--- src/rtl/seq_divider.sv ---
// seq_divider: iterative restoring divider, one quotient bit per clock, start/ready handshake
module seq_divider #(
  parameter int WIDTH_M = 16,
  parameter int WIDTH_P = 32
) (
  input  logic               clk,
  input  logic               reset,
  input  logic               start,
  input  logic [WIDTH_P-1:0] dividend,
  input  logic [WIDTH_M-1:0] divisor,
  output logic [WIDTH_P-1:0] quotient,
  output logic [WIDTH_M-1:0] remainder,
  output logic               ready,
  output logic               div_by_zero
);
  localparam int CW = $clog2(WIDTH_P) + 1;
  typedef enum logic {IDLE, BUSY} state_e;
  state_e             state_q, state_d;
  logic [WIDTH_P-1:0] dq_q, dq_d, quo_q, quo_d;
  logic [WIDTH_M-1:0] r_q, r_d, dvs_q, dvs_d, rem_q, rem_d, r_sub;
  logic [WIDTH_M:0]   t;
  logic [CW-1:0]      cnt_q, cnt_d;
  logic               dbz_q, dbz_d, ge, last;
  // restoring step: shift next dividend bit into the partial remainder, trial-subtract the divisor
  // (a kept remainder is always below the divisor, so it fits in WIDTH_M bits)
  always_comb begin
    t = {r_q, dq_q[WIDTH_P-1]};
    ge = t >= {1'b0, dvs_q};
    r_sub = t[WIDTH_M-1:0] - dvs_q;
    last = cnt_q == CW'(WIDTH_P - 1);
  end
  // state register and datapath registers
  always_ff @(posedge clk) begin
    if (reset) begin
      state_q <= IDLE;
      dq_q <= '0;
      r_q <= '0;
      dvs_q <= '0;
      cnt_q <= '0;
      quo_q <= '0;
      rem_q <= '0;
      dbz_q <= 1'b0;
    end else begin
      state_q <= state_d;
      dq_q <= dq_d;
      r_q <= r_d;
      dvs_q <= dvs_d;
      cnt_q <= cnt_d;
      quo_q <= quo_d;
      rem_q <= rem_d;
      dbz_q <= dbz_d;
    end
  end
  // next state: a zero divisor completes immediately without leaving IDLE
  always_comb begin
    state_d = state_q;
    if (state_q == IDLE) state_d = (start && divisor != '0) ? BUSY : IDLE;
    else state_d = last ? IDLE : BUSY;
  end
  // datapath next values: load on accept, step while busy, publish results on the final step
  always_comb begin
    dq_d = dq_q;
    r_d = r_q;
    dvs_d = dvs_q;
    cnt_d = cnt_q;
    quo_d = quo_q;
    rem_d = rem_q;
    dbz_d = dbz_q;
    if (state_q == IDLE && start) begin
      if (divisor == '0) begin
        quo_d = '1;
        rem_d = '0;
        dbz_d = 1'b1;
      end else begin
        dq_d = dividend;
        r_d = '0;
        dvs_d = divisor;
        cnt_d = '0;
        dbz_d = 1'b0;
      end
    end else if (state_q == BUSY) begin
      dq_d = {dq_q[WIDTH_P-2:0], ge};
      r_d = ge ? r_sub : t[WIDTH_M-1:0];
      cnt_d = cnt_q + 1'b1;
      if (last) begin
        quo_d = dq_d;
        rem_d = r_d;
      end
    end
  end
  // outputs: results hold between operations, ready means idle
  always_comb begin
    ready = state_q == IDLE;
    quotient = quo_q;
    remainder = rem_q;
    div_by_zero = dbz_q;
  end
endmodule
--- config.mk ---
export PLATFORM = ihp-sg13g2
export DESIGN_NAME = seq_divider
export DESIGN_NICKNAME = d
export VERILOG_FILES = /design/src/rtl/seq_divider.sv
export SDC_FILE = /design/constraint.sdc
export NUM_CORES = 1
export LEC_CHECK = 0
export BUFFER_PORTS_ARGS = -buffer_cell sg13g2_buf_2
export CORE_MARGIN = 24
export CORE_UTILIZATION = 25
export CTS_CLUSTER_SIZE = 5
export DETAILED_ROUTE_END_ITERATION = 16
export GPL_TIMING_DRIVEN = 0
export PLACE_DENSITY = 0.38
export SLEW_MARGIN = 40
export SYNTH_ARGS = -nofsm -noshare
export SYNTH_HDL_FRONTEND = slang
export SYNTH_SLANG_ARGS = --single-unit
--- constraint.sdc ---
create_clock -name clk -period 2 [get_ports clk]
set_input_delay 0 -clock clk [delete_from_list [all_inputs] [get_ports clk]]
set_output_delay 0 -clock clk [all_outputs]
set_load 0.05 [all_outputs]
# Word level (Yosys, flattened, before mapping)
# Cells that the tools add are included.
# word_totals
out_inout_bits,50
regBits,120
in_bits,51
# op_classes
n_lt_le_gt_ge,1
bitwise,2
add_sub_neg,2
n_mux,22
reduce_logical,9
eq_ne,3
# op_table
op,n
$mux 32,7
$mux 16,8
$mux 6,3
$ge 17x16->1,1
$logic_not 16->1,1
$reduce_bool 16->1,1
$sub 16x16->16,1
$add 6x1->6 const B,1
$eq 6x5->1 const B,1
$mux 1,4
$reduce_and 2->1,2
$reduce_bool 2->1,2
$reduce_and 3->1,1
$logic_and 1x1->1,2
$ne 2x1->1 const B,1
$ne 2x2->1 const B,1
$not 1->1,2

# Longest topological paths before layout
# Gate-level depths: netlist of the first run.
# logic_depth
depth_word,5
mapped_depth,13
depth_no_buf,10

# Least setup slack after synthesis of the first run
# OpenSTA, ideal clock, no wires.
# synth_path
path_type,flip-flop to flip-flop
start,reg dvs_q[1]
end,reg rem_q[14] (netlist: remainder[14])
n_path_buf,2
t_required_ps,1881
slack_ps,287
path_stages_with_launch,13
arrival_time_ps,1594
period_less_slack_ps,1713
path_cell_list,dfrbpq_1 nand2b_2 a221oi_1 o21ai_1 a21o_2 a221oi_1 nor3_2 a21o_2 buf_8 buf_16 o21ai_1 a21oi_1 a21o_1
# synth_via
elab_chain_len,5
elab_cells_between_ends,6
cone_classes,1 x add/sub; 1 x order compare; 4 x mux
# synth_rtl
item,line_no,rtl
from (decl),20,"logic [WIDTH_M-1:0] r_q, r_d, dvs_q, dvs_d, rem_q, rem_d, r_sub;"
from (signal assigned),47,dvs_q <= dvs_d;
$sub 16x16->16 or $ge 17x16->1 (tied branches),"29, 28",
$mux 16 *,83,r_d = ge ? r_sub : t[WIDTH_M-1:0];
$mux 16 *,85,if (last) begin
$mux 16 *,81,end else if (state_q == BUSY) begin
$mux 16 *,69,if (state_q == IDLE && start) begin
to (signal assigned),50,rem_q <= rem_d;
to (decl),20,
# Mark *: on every way between the ends. The rest lies on a longest branch, timed or not. The select of a mux whose other input is x is not followed.
# A chain may end at the register's enable or synchronous reset.

# Worst setup path after layout of the first run
# Ends and elaborated chain as after synthesis.

==> impl_metrics.env, run 1 <==
export IMPL_outcome="finished with violations"
export IMPL_violations="fanout limit"
export IMPL_setup_violations=0
export IMPL_viasPerCell=5.10
export IMPL_synthXorXnorAreaFrac=0.0332
export IMPL_cp_data_required_time_ps=2260
export IMPL_max_slew_margin=0.886
export IMPL_hpwl_um=22600
export IMPL_cp_cell_sequence="nand2b_2, a221oi_1, o21ai_1, a21o_2, a221oi_1, nor3_2, a21o_2, buf_8, buf_16, buf_16, o21ai_1, a21oi_2, a21o_1"
export IMPL_crit_family="compound AO/OA/AOI/OAI gates"
export IMPL_multi_input_comb_area_mm2=0.00491
export IMPL_holdWs_ps=33.2
export IMPL_drv_fanout=1
export IMPL_nNetsFinal=1140
export IMPL_synth_comb_area_leader="simple AND/OR/NAND/NOR gates"
export IMPL_crit_path_end_kind="flip-flop"
export IMPL_fmax_mhz=522
export IMPL_worstSetupPathType="reg -> reg"
export IMPL_grt_pass1_wl_um=43900
export IMPL_powerDensity_mw_per_mm2=513
export IMPL_ys_types=36
export IMPL_drt_pass1_iterations=4
export IMPL_gp_congestion=0.503
export IMPL_initial_core_util=0.256
export IMPL_cellLeakagePower_nw=1840
export IMPL_finalCriticalPeriod_ps=1920
export IMPL_ys_flop_type="dfrbpq_1"
export IMPL_drt_antenna_violating_nets=0
export IMPL_slowest_stage="a221oi_1"
export IMPL_fin_worst_skew_ps=6.32
export IMPL_worst_path_buf_inv=3
export IMPL_grt_usage=0.0570
export IMPL_post_route_period_util=0.959
export IMPL_fillers=2953
export IMPL_hold_class="in -> reg"
export IMPL_clk_latency_ps=370
export IMPL_die_y_um=261
export IMPL_clk_pin_slew_worst_paths_ps=30
export IMPL_ys_seq_area_frac=0.517
export IMPL_coreArea_mm2=0.0443
export IMPL_antenna_found_initial=0
export IMPL_worst_setup_path_start_kind="flip-flop"
export IMPL_slew_viol_final=0
export IMPL_yosys_area_share_simple=0.234
export IMPL_cts_buffers=49
export IMPL_antenna_cells=0
export IMPL_netlist_area_mm2=0.0114
export IMPL_cp_max_fo=7
export IMPL_grt_max_degree=17
export IMPL_muxShareOfSynthArea=0.0543
export IMPL_top_level_ports=101
export IMPL_drc_errors=0
export IMPL_num_rows=55
export IMPL_drive_gt1_frac=0.177
export IMPL_die_w_um=261
export IMPL_port_buffers=99
export IMPL_vdd_drop_max_v=0.0109
export IMPL_yosysWarnings=1
export IMPL_synthCells=703
export IMPL_final_common_cell="nor2_1"
export IMPL_grt_ovfl_total=0
export IMPL_cts_tree="built"
export IMPL_syn_to_final_growth_pct=41.8
export IMPL_wl_um=28900
export IMPL_cp_slowest_stage_delay_ps=210
export IMPL_cap_viol_max_count=0
export IMPL_utilization=0.364
export IMPL_grt_pass1_vias=6213
export IMPL_avgSynthCellArea_um2=16.2
export IMPL_htreeDepth=5
export IMPL_clkSinkCount=120
export IMPL_synth_compound_area_frac=0.109
export IMPL_cts_root_buf="buf_8"
export IMPL_clock_path_buffers=3
export IMPL_final_cell_mix="nor2_1 (145), tiehi (120), dfrbpq_1 (114)"
export IMPL_nWellTaps=0
export IMPL_cp_arrival_ps=2170
export IMPL_die_area_mm2=0.0682
export IMPL_hold_viol=0
export IMPL_first_iter_violations=154
export IMPL_synth_ff_latch_count=120
export IMPL_placedCellCount=959
export IMPL_grt_setup_unrepaired="true"
export IMPL_via_count=5588
export IMPL_routedWlPerCell_um=26.4
export IMPL_fin_cells=1095
export IMPL_p_total_w=0.00826
export IMPL_setup_tns_ps=0
export IMPL_seqCellArea_mm2=0.00589
export IMPL_worstMarginPinSlew_ps=286
==> layout make-up <==
cell class	count	share of cell area
Buffer	50	0.0316
Clock buffer	49	0.0934
Clock inverter	8	0.00270
Inverter	13	0.00439
Multi-Input combinational cell	518	0.305
Sequential cell	120	0.366
Tie cell	120	0.0541
Timing Repair Buffer	217	0.143
==> power breakdown <==
part | internal (W) | switching, W
clock network | 0.00238 | 0.000989
registers | 0.00341 | 0.0000717
logic | 0.000768 | 0.000646
==> cells by family (layout without fill, tap and decap cells) <==
logic type | after synthesis | after routing
mux | 34 | 34
compound gates | 129 | 129
xor+xnor | 26 | 26
other cells | 1 | 120
buf+inv | 64 | 337
simple gates | 329 | 329
flops | 120 | 120
==> worst register-to-register path: stages, from the launching register on <==
cell      delay, ps
dfrbpq_2        190
nand2b_2        110
a221oi_1        210
o21ai_1         140
a21o_2          170
a221oi_1        160
nor3_2           80
a21o_2          150
buf_8            90
buf_16           70
buf_16           70
o21ai_1         140
a21oi_2         100
a21o_1          110
==> cells in the mapped netlist, types with 3 or more instances <==
master | n | area, um2
buf_1 | 38 | 276
nor2_1 | 147 | 1070
a221oi_1 | 6 | 87.1
nor4_1 | 8 | 87.1
nor2b_1 | 16 | 145
nand3_1 | 8 | 72.6
nand2b_1 | 7 | 63.5
and2_1 | 7 | 63.5
dfrbpq_1 | 120 | 5880
buf_2 | 6 | 54.4
a21o_1 | 5 | 63.5
inv_1 | 13 | 70.8
xnor2_1 | 23 | 334
xor2_1 | 3 | 43.5
nand2_1 | 73 | 530
o21ai_1 | 79 | 717
nor2_2 | 10 | 109
mux2_1 | 34 | 617
nor3_1 | 41 | 372
a21oi_1 | 33 | 299
a22oi_1 | 3 | 32.5
==> path summary, 6_finish.rpt <==
check	startpoint	end	slack (ps)	cells after the start
setup / recovery	dvs_q[1]	remainder[14]	80	13
hold / removal	reset	remainder[3]	30	4
setup reg to reg	dvs_q[1]	remainder[14]	80	13
hold reg to reg	remainder[8]	remainder[8]	280	2
==> sequential cells by signal, indices dropped and copies added (netlist names) <==
| register | flops |
|---|---|
| state_q | 1 |
| cnt_q | 6 |
| dvs_q | 16 |
| r_q | 16 |
| quotient | 32 |
| div_by_zero | 1 |
| dq_q | 32 |
| remainder | 16 |
==> repair_timing <==
action | in CTS | in global routing
pin swaps | 8 | 20
hold endpoints to repair | 48 | 0
setup buffers | 6 | 22
resized for setup | 7 | 16
endpoints found under the setup margin | 25 | 28
hold buffers | 52 | 0
==> stage by stage <==
stage	area, um2	setup slack, ps
after floorplan	12200	287
after global placement	13100	-115
after detailed placement	13400	-308
after CTS	15900	6.40
after global routing	16100	-49.2
final	16100	82.5
==> per-layer routing <==
layer | routed length, um | part of all wire | global-route usage
Metal5 | 0 | 0 | 0
Metal4 | 343 | 0.012 | 0
Metal3 | 14300 | 0.49 | 0.103
Metal2 | 14300 | 0.50 | 0.127
Note: power is estimated with default switching activity, not from simulation.
==> run 2: changes to the inputs <==
--- a/config.mk
+++ b/config.mk
@@ -11,6 +11,7 @@
 export CTS_CLUSTER_SIZE = 5
 export DETAILED_ROUTE_END_ITERATION = 16
 export GPL_TIMING_DRIVEN = 0
+export MAX_ROUTING_LAYER = Metal4
 export PLACE_DENSITY = 0.38
 export SLEW_MARGIN = 40
 export SYNTH_ARGS = -nofsm -noshare
==> run 2 against run 1 <==
  * The run still ends with fanout limit unresolved
  * Fmax fell by 0.19%
  * Cell count about the same
  * Critical path depth is the same
  * Core utilization is essentially flat
  * Setup slack worse by 3.7 ps
  * Non-clock buffer count rose by 1
  * Combinational power about the same
  * Clock skew hardly changed
  * Global-route usage is 2.2 points higher
  * Largest cell class unchanged
  * Largest power group unchanged
  * Highest routed layer unchanged
==> impl_metrics.env, run 2 (synthesized netlist as in run 1, its figures left out) <==
export IMPL_via_count=5592
export IMPL_fillers=2952
export IMPL_max_slew_margin=0.881
export IMPL_routed_wl_metal4_um=157
export IMPL_num_rows=55
export IMPL_routedWlPerCell_um=26.4
export IMPL_antenna_cells=0
export IMPL_drt_antenna_violating_nets=0
export IMPL_drc_errors=0
export IMPL_worst_setup_path_start_kind="flip-flop"
export IMPL_cp_arrival_ps=2180
export IMPL_port_buffers=99
export IMPL_cts_root_buf="buf_8"
export IMPL_finalCriticalPeriod_ps=1920
export IMPL_clock_path_buffers=3
export IMPL_clkSinkCount=120
export IMPL_postLayoutCellArea_mm2=0.0161
export IMPL_drv_fanout=1
export IMPL_holdWs_ps=33.3
export IMPL_cellLeakagePower_nw=1840
export IMPL_drive_gt1_frac=0.178
export IMPL_r2r_slack_ps=80
export IMPL_htreeDepth=5
export IMPL_gp_congestion=0.622
export IMPL_die_y_um=261
export IMPL_fin_worst_skew_ps=6.02
export IMPL_hpwl_um=22600
export IMPL_slew_viol_final=0
export IMPL_outcome="finished with violations"
export IMPL_worstMarginPinSlew_ps=299
export IMPL_vdd_drop_max_v=0.0110
export IMPL_nNetsFinal=1141
export IMPL_clk_latency_ps=370
export IMPL_wl_metal2_um=14500
export IMPL_post_route_period_util=0.961
export IMPL_utilization=0.364
export IMPL_grt_setup_unrepaired="true"
export IMPL_crit_path_end_kind="flip-flop"
export IMPL_violations="fanout limit"
export IMPL_fmax_mhz=521
export IMPL_final_cell_mix="nor2_1 (145), tiehi (120), dfrbpq_1 (114)"
export IMPL_coreArea_mm2=0.0443
export IMPL_placedCellCount=959
export IMPL_setup_violations=0
export IMPL_cts_tree="built"
export IMPL_first_iter_violations=150
export IMPL_wl_metal3_um=14300
export IMPL_dpl_instance_area_mm2=0.0134
export IMPL_grt_pass1_vias=6254
export IMPL_die_w_um=261
export IMPL_grt_max_degree=17
export IMPL_powerDensity_mw_per_mm2=513
export IMPL_viasPerCell=5.10
export IMPL_antenna_found_initial=0
export IMPL_hold_viol=0
export IMPL_cts_buffers=49
export IMPL_top_level_ports=101
export IMPL_drt_pass1_iterations=4
export IMPL_hold_class="in -> reg"
export IMPL_initial_core_util=0.256
export IMPL_grt_ovfl_total=0
export IMPL_fin_cells=1096
export IMPL_grt_pass1_wl_um=44000
export IMPL_wl_um=28900
export IMPL_cp_max_fo=7
export IMPL_syn_to_final_growth_pct=41.9
export IMPL_cap_viol_max_count=0
export IMPL_die_area_mm2=0.0682
export IMPL_worstSetupPathType="reg -> reg"
export IMPL_nWellTaps=0
export IMPL_p_total_w=0.00827
export IMPL_grt_usage=0.0789
export IMPL_final_common_cell="nor2_1"
export IMPL_cp_data_required_time_ps=2260
export IMPL_clk_pin_slew_worst_paths_ps=30
==> run 2: worst paths after layout <==
check	end	depth (start not counted)	start
hold reg to reg	remainder[5]	2	remainder[5]
hold / removal	remainder[3]	4	reset
setup reg to reg	remainder[14]	13	dvs_q[1]
setup / recovery	remainder[14]	13	dvs_q[1]
==> run 2: worst max-delay path, stage by stage (launching register included) <==
cell	delay, ps
dfrbpq_2	180
nand2b_2	110
a221oi_1	210
o21ai_1	140
a21o_2	170
a221oi_1	160
nor3_2	80
a21o_2	150
buf_8	90
buf_16	70
buf_16	70
o21ai_1	140
a21oi_2	110
a21o_1	110
==> run 2: repair_timing <==
action | CTS | global route
hold endpoints to repair | 48 | 0
gates cloned | 0 | 0
hold buffers | 52 | 0
setup buffers | 6 | 22
pin swaps | 8 | 20
setup endpoints to repair | 25 | 27
resized for setup | 7 | 17
==> run 2: through the flow <==
stage                     worst slack [ps]  TNS (ps)
after floorplan                        287         0
after global placement                -115     -1140
after detailed placement              -308     -6000
after CTS                             6.40         0
after global routing                 -49.2      -219
final                                 78.8         0
==> run 2: area by class of cell <==
cell class / instances / area, um2 / share of cell area
plain buffers: 51 / 517 / 0.0321
clock buffers: 49 / 1500 / 0.0933
clock inverters: 8 / 43.5 / 0.00270
inverters: 13 / 70.8 / 0.00439
multi-input cells: 518 / 4910 / 0.305
flip-flops and latches: 120 / 5890 / 0.365
tie cells: 120 / 871 / 0.0540
repair buffers: 217 / 2310 / 0.143
==> run 2: metal layers <==
| metal | track usage | share of wire |
|---|---|---|
| Metal2 | 0.127 | 0.50 |
| Metal5 | - | 0 |
| Metal3 | 0.103 | 0.49 |
| Metal4 | 0 | 0.0054 |
==> run 2: power by group <==
| group | switching [W] | internal [W] |
|---|---|---|
| clock network | 0.000994 | 0.00238 |
| registers | 0.0000695 | 0.00341 |
| logic | 0.000650 | 0.000768 |
==> run 3: changes to the inputs <==
--- a/config.mk
+++ b/config.mk
@@ -12,7 +12,7 @@
 export DETAILED_ROUTE_END_ITERATION = 16
 export GPL_TIMING_DRIVEN = 0
 export MAX_ROUTING_LAYER = Metal4
-export PLACE_DENSITY = 0.38
+export PLACE_DENSITY = 0.42
 export SLEW_MARGIN = 40
 export SYNTH_ARGS = -nofsm -noshare
 export SYNTH_HDL_FRONTEND = slang
==> run 3 against run 2 <==
  * The run still ends with fanout limit unresolved
  * Final area down 0.56%
  * Worst hold slack gained 5.2 ps
  * Setup slack improved by 24 ps
  * Sequential power hardly changed
  * Non-clock buffer count decreased by 8
  * Cell count decreased by 0.73%
  * Die area did not move
==> impl_metrics.env, run 3 (synthesized netlist as in run 1, its figures left out) <==
export IMPL_cts_buffers=49
export IMPL_r2r_slack_ps=100
export IMPL_port_buffers=99
export IMPL_worstHoldStart="reset"
export IMPL_num_rows=55
export IMPL_min_to="state_q"
export IMPL_postLayoutCellArea_mm2=0.0160
export IMPL_die_y_um=261
export IMPL_setup_violations=0
export IMPL_grt_max_degree=17
export IMPL_hold_path_depth=3
export IMPL_cts_tree="built"
export IMPL_crit_path_end_kind="flip-flop"
export IMPL_hold_class="in -> reg"
export IMPL_die_area_mm2=0.0682
export IMPL_antenna_found_initial=0
export IMPL_nWellTaps=0
export IMPL_powerDensity_mw_per_mm2=510
export IMPL_htreeDepth=5
export IMPL_cts_root_buf="buf_8"
export IMPL_rr_worst_depth=14
export IMPL_cp_max_fo=6
export IMPL_dpl_worst_slack_ps=-310
export IMPL_max_slew_margin=0.850
export IMPL_wl_metal2_um=14800
export IMPL_coreArea_mm2=0.0443
export IMPL_initial_core_util=0.256
export IMPL_clock_path_buffers=3
export IMPL_final_common_cell="nor2_1"
export IMPL_grt_pass1_vias=6067
export IMPL_drive_gt1_frac=0.178
export IMPL_antenna_cells=0
export IMPL_post_route_period_util=0.949
export IMPL_setup_tns_ps=0
export IMPL_final_cell_mix="nor2_1 (146), tiehi (120), dfrbpq_1 (118)"
export IMPL_routed_wl_metal4_um=153
export IMPL_cap_viol_max_count=0
export IMPL_first_iter_violations=213
export IMPL_viasPerCell=5.08
export IMPL_finalCriticalPeriod_ps=1900
export IMPL_syn_to_final_growth_pct=41.1
export IMPL_nNetsFinal=1133
export IMPL_vdd_drop_max_v=0.00743
export IMPL_grt_ovfl_total=0
export IMPL_rr_endpoint="remainder[14]"
export IMPL_worst_setup_path_start_kind="flip-flop"
export IMPL_grt_usage=0.0769
export IMPL_grt_pass1_wl_um=42700
export IMPL_drt_antenna_violating_nets=0
export IMPL_top_level_ports=101
export IMPL_cp_data_required_time_ps=2250
export IMPL_gp_congestion=0.605
export IMPL_holdWs_ps=38.4
export IMPL_clk_pin_slew_worst_paths_ps=20
export IMPL_finalWorstSetupSlack_ps=102
export IMPL_placedCellCount=959
export IMPL_wl_metal3_um=13300
export IMPL_hpwl_um=22000
export IMPL_cellLeakagePower_nw=1850
export IMPL_grt_setup_unrepaired="true"
export IMPL_routedWlPerCell_um=26.0
export IMPL_clk_latency_ps=370
export IMPL_outcome="finished with violations"
export IMPL_via_count=5526
export IMPL_die_w_um=261
export IMPL_cp_arrival_ps=2150
export IMPL_slew_viol_final=0
export IMPL_fmax_mhz=527
export IMPL_drv_fanout=1
export IMPL_drt_pass1_iterations=4
export IMPL_fin_worst_skew_ps=7.67
export IMPL_r2r_start="dq_q[31]"
export IMPL_hold_viol=0
export IMPL_fin_cells=1088
export IMPL_dpl_instance_area_mm2=0.0134
export IMPL_wl_um=28300
export IMPL_fillers=2906
export IMPL_drc_errors=0
export IMPL_seqCellArea_mm2=0.00588
export IMPL_worstMarginPinSlew_ps=376
export IMPL_clkSinkCount=120
export IMPL_violations="fanout limit"
export IMPL_multi_input_comb_area_mm2=0.00491
export IMPL_worstSetupPathType="reg -> reg"
-- run 3: cell count changes in the layout (fill, tap and decap cells not counted), sizes merged --
cell         before  now
buf             263  256
dlygate4sd3      52   51
-- run 3: final cells by class --
type,count,share of cell area
tie,120,0.0543
sequential,120,0.367
clock inverter,8,0.00272
timing repair buffer,210,0.140
inverter,13,0.00441
clock buffer,49,0.0938
buffer,50,0.0316
multi-input combinational,518,0.307
-- run 3: per-layer routing --
metal	GRT usage	vias to the layer above	part of all wire
Metal5	-	-	0
Metal4	0	0	0.0054
Metal3	0.0962	22	0.47
Metal2	0.129	2411	0.52
Metal1	-	3093	-
-- run 3: worst max path at each step --
stage | from | endpoint | cells after the start
2_1_floorplan | dvs_q[1] | remainder[14] | 12
3_3_place_gp | state_q | remainder[13] | 11
3_5_place_dp | dvs_q[5] | remainder[13] | 13
4_1_cts | dvs_q[1] | remainder[14] | 14
5_1_grt | dvs_q[1] | remainder[14] | 14
6_report | dq_q[31] | remainder[14] | 14
-- run 3: where the power goes --
group | total, W | switching [W] | internal, W
combinational | 0.00135 | 0.000630 | 0.000723
sequential | 0.00348 | 0.0000711 | 0.00341
clock | 0.00334 | 0.000959 | 0.00238
-- run 3: critical path, stage by stage, from the launching register on --
cell and delay, ps:
dfrbpq_1 220, nor2b_2 70, a221oi_1 140, buf_2 120, o21ai_1 90, a21o_2 160, a221oi_1 170, nor3_2 90
a21o_2 150, buf_8 90, buf_16 70, buf_16 70, o21ai_1 130, a21oi_2 100, a21o_1 110
-- run 3: per-stage QoR --
stage	total power, W	util
after global routing	0.00852	0.362
final	0.00817	0.362
after CTS	0.00811	0.358
after global placement	0.00460	0.296
after floorplan	0.00435	-
after detailed placement	0.00463	0.302
-- run 3: what timing repair did --
action,in CTS,in global routing
setup buffers,7,15
pin swaps,10,13
gates resized for setup,6,12
endpoints found under the setup margin,25,28
hold buffers,51,0
endpoints found under the hold margin,48,0
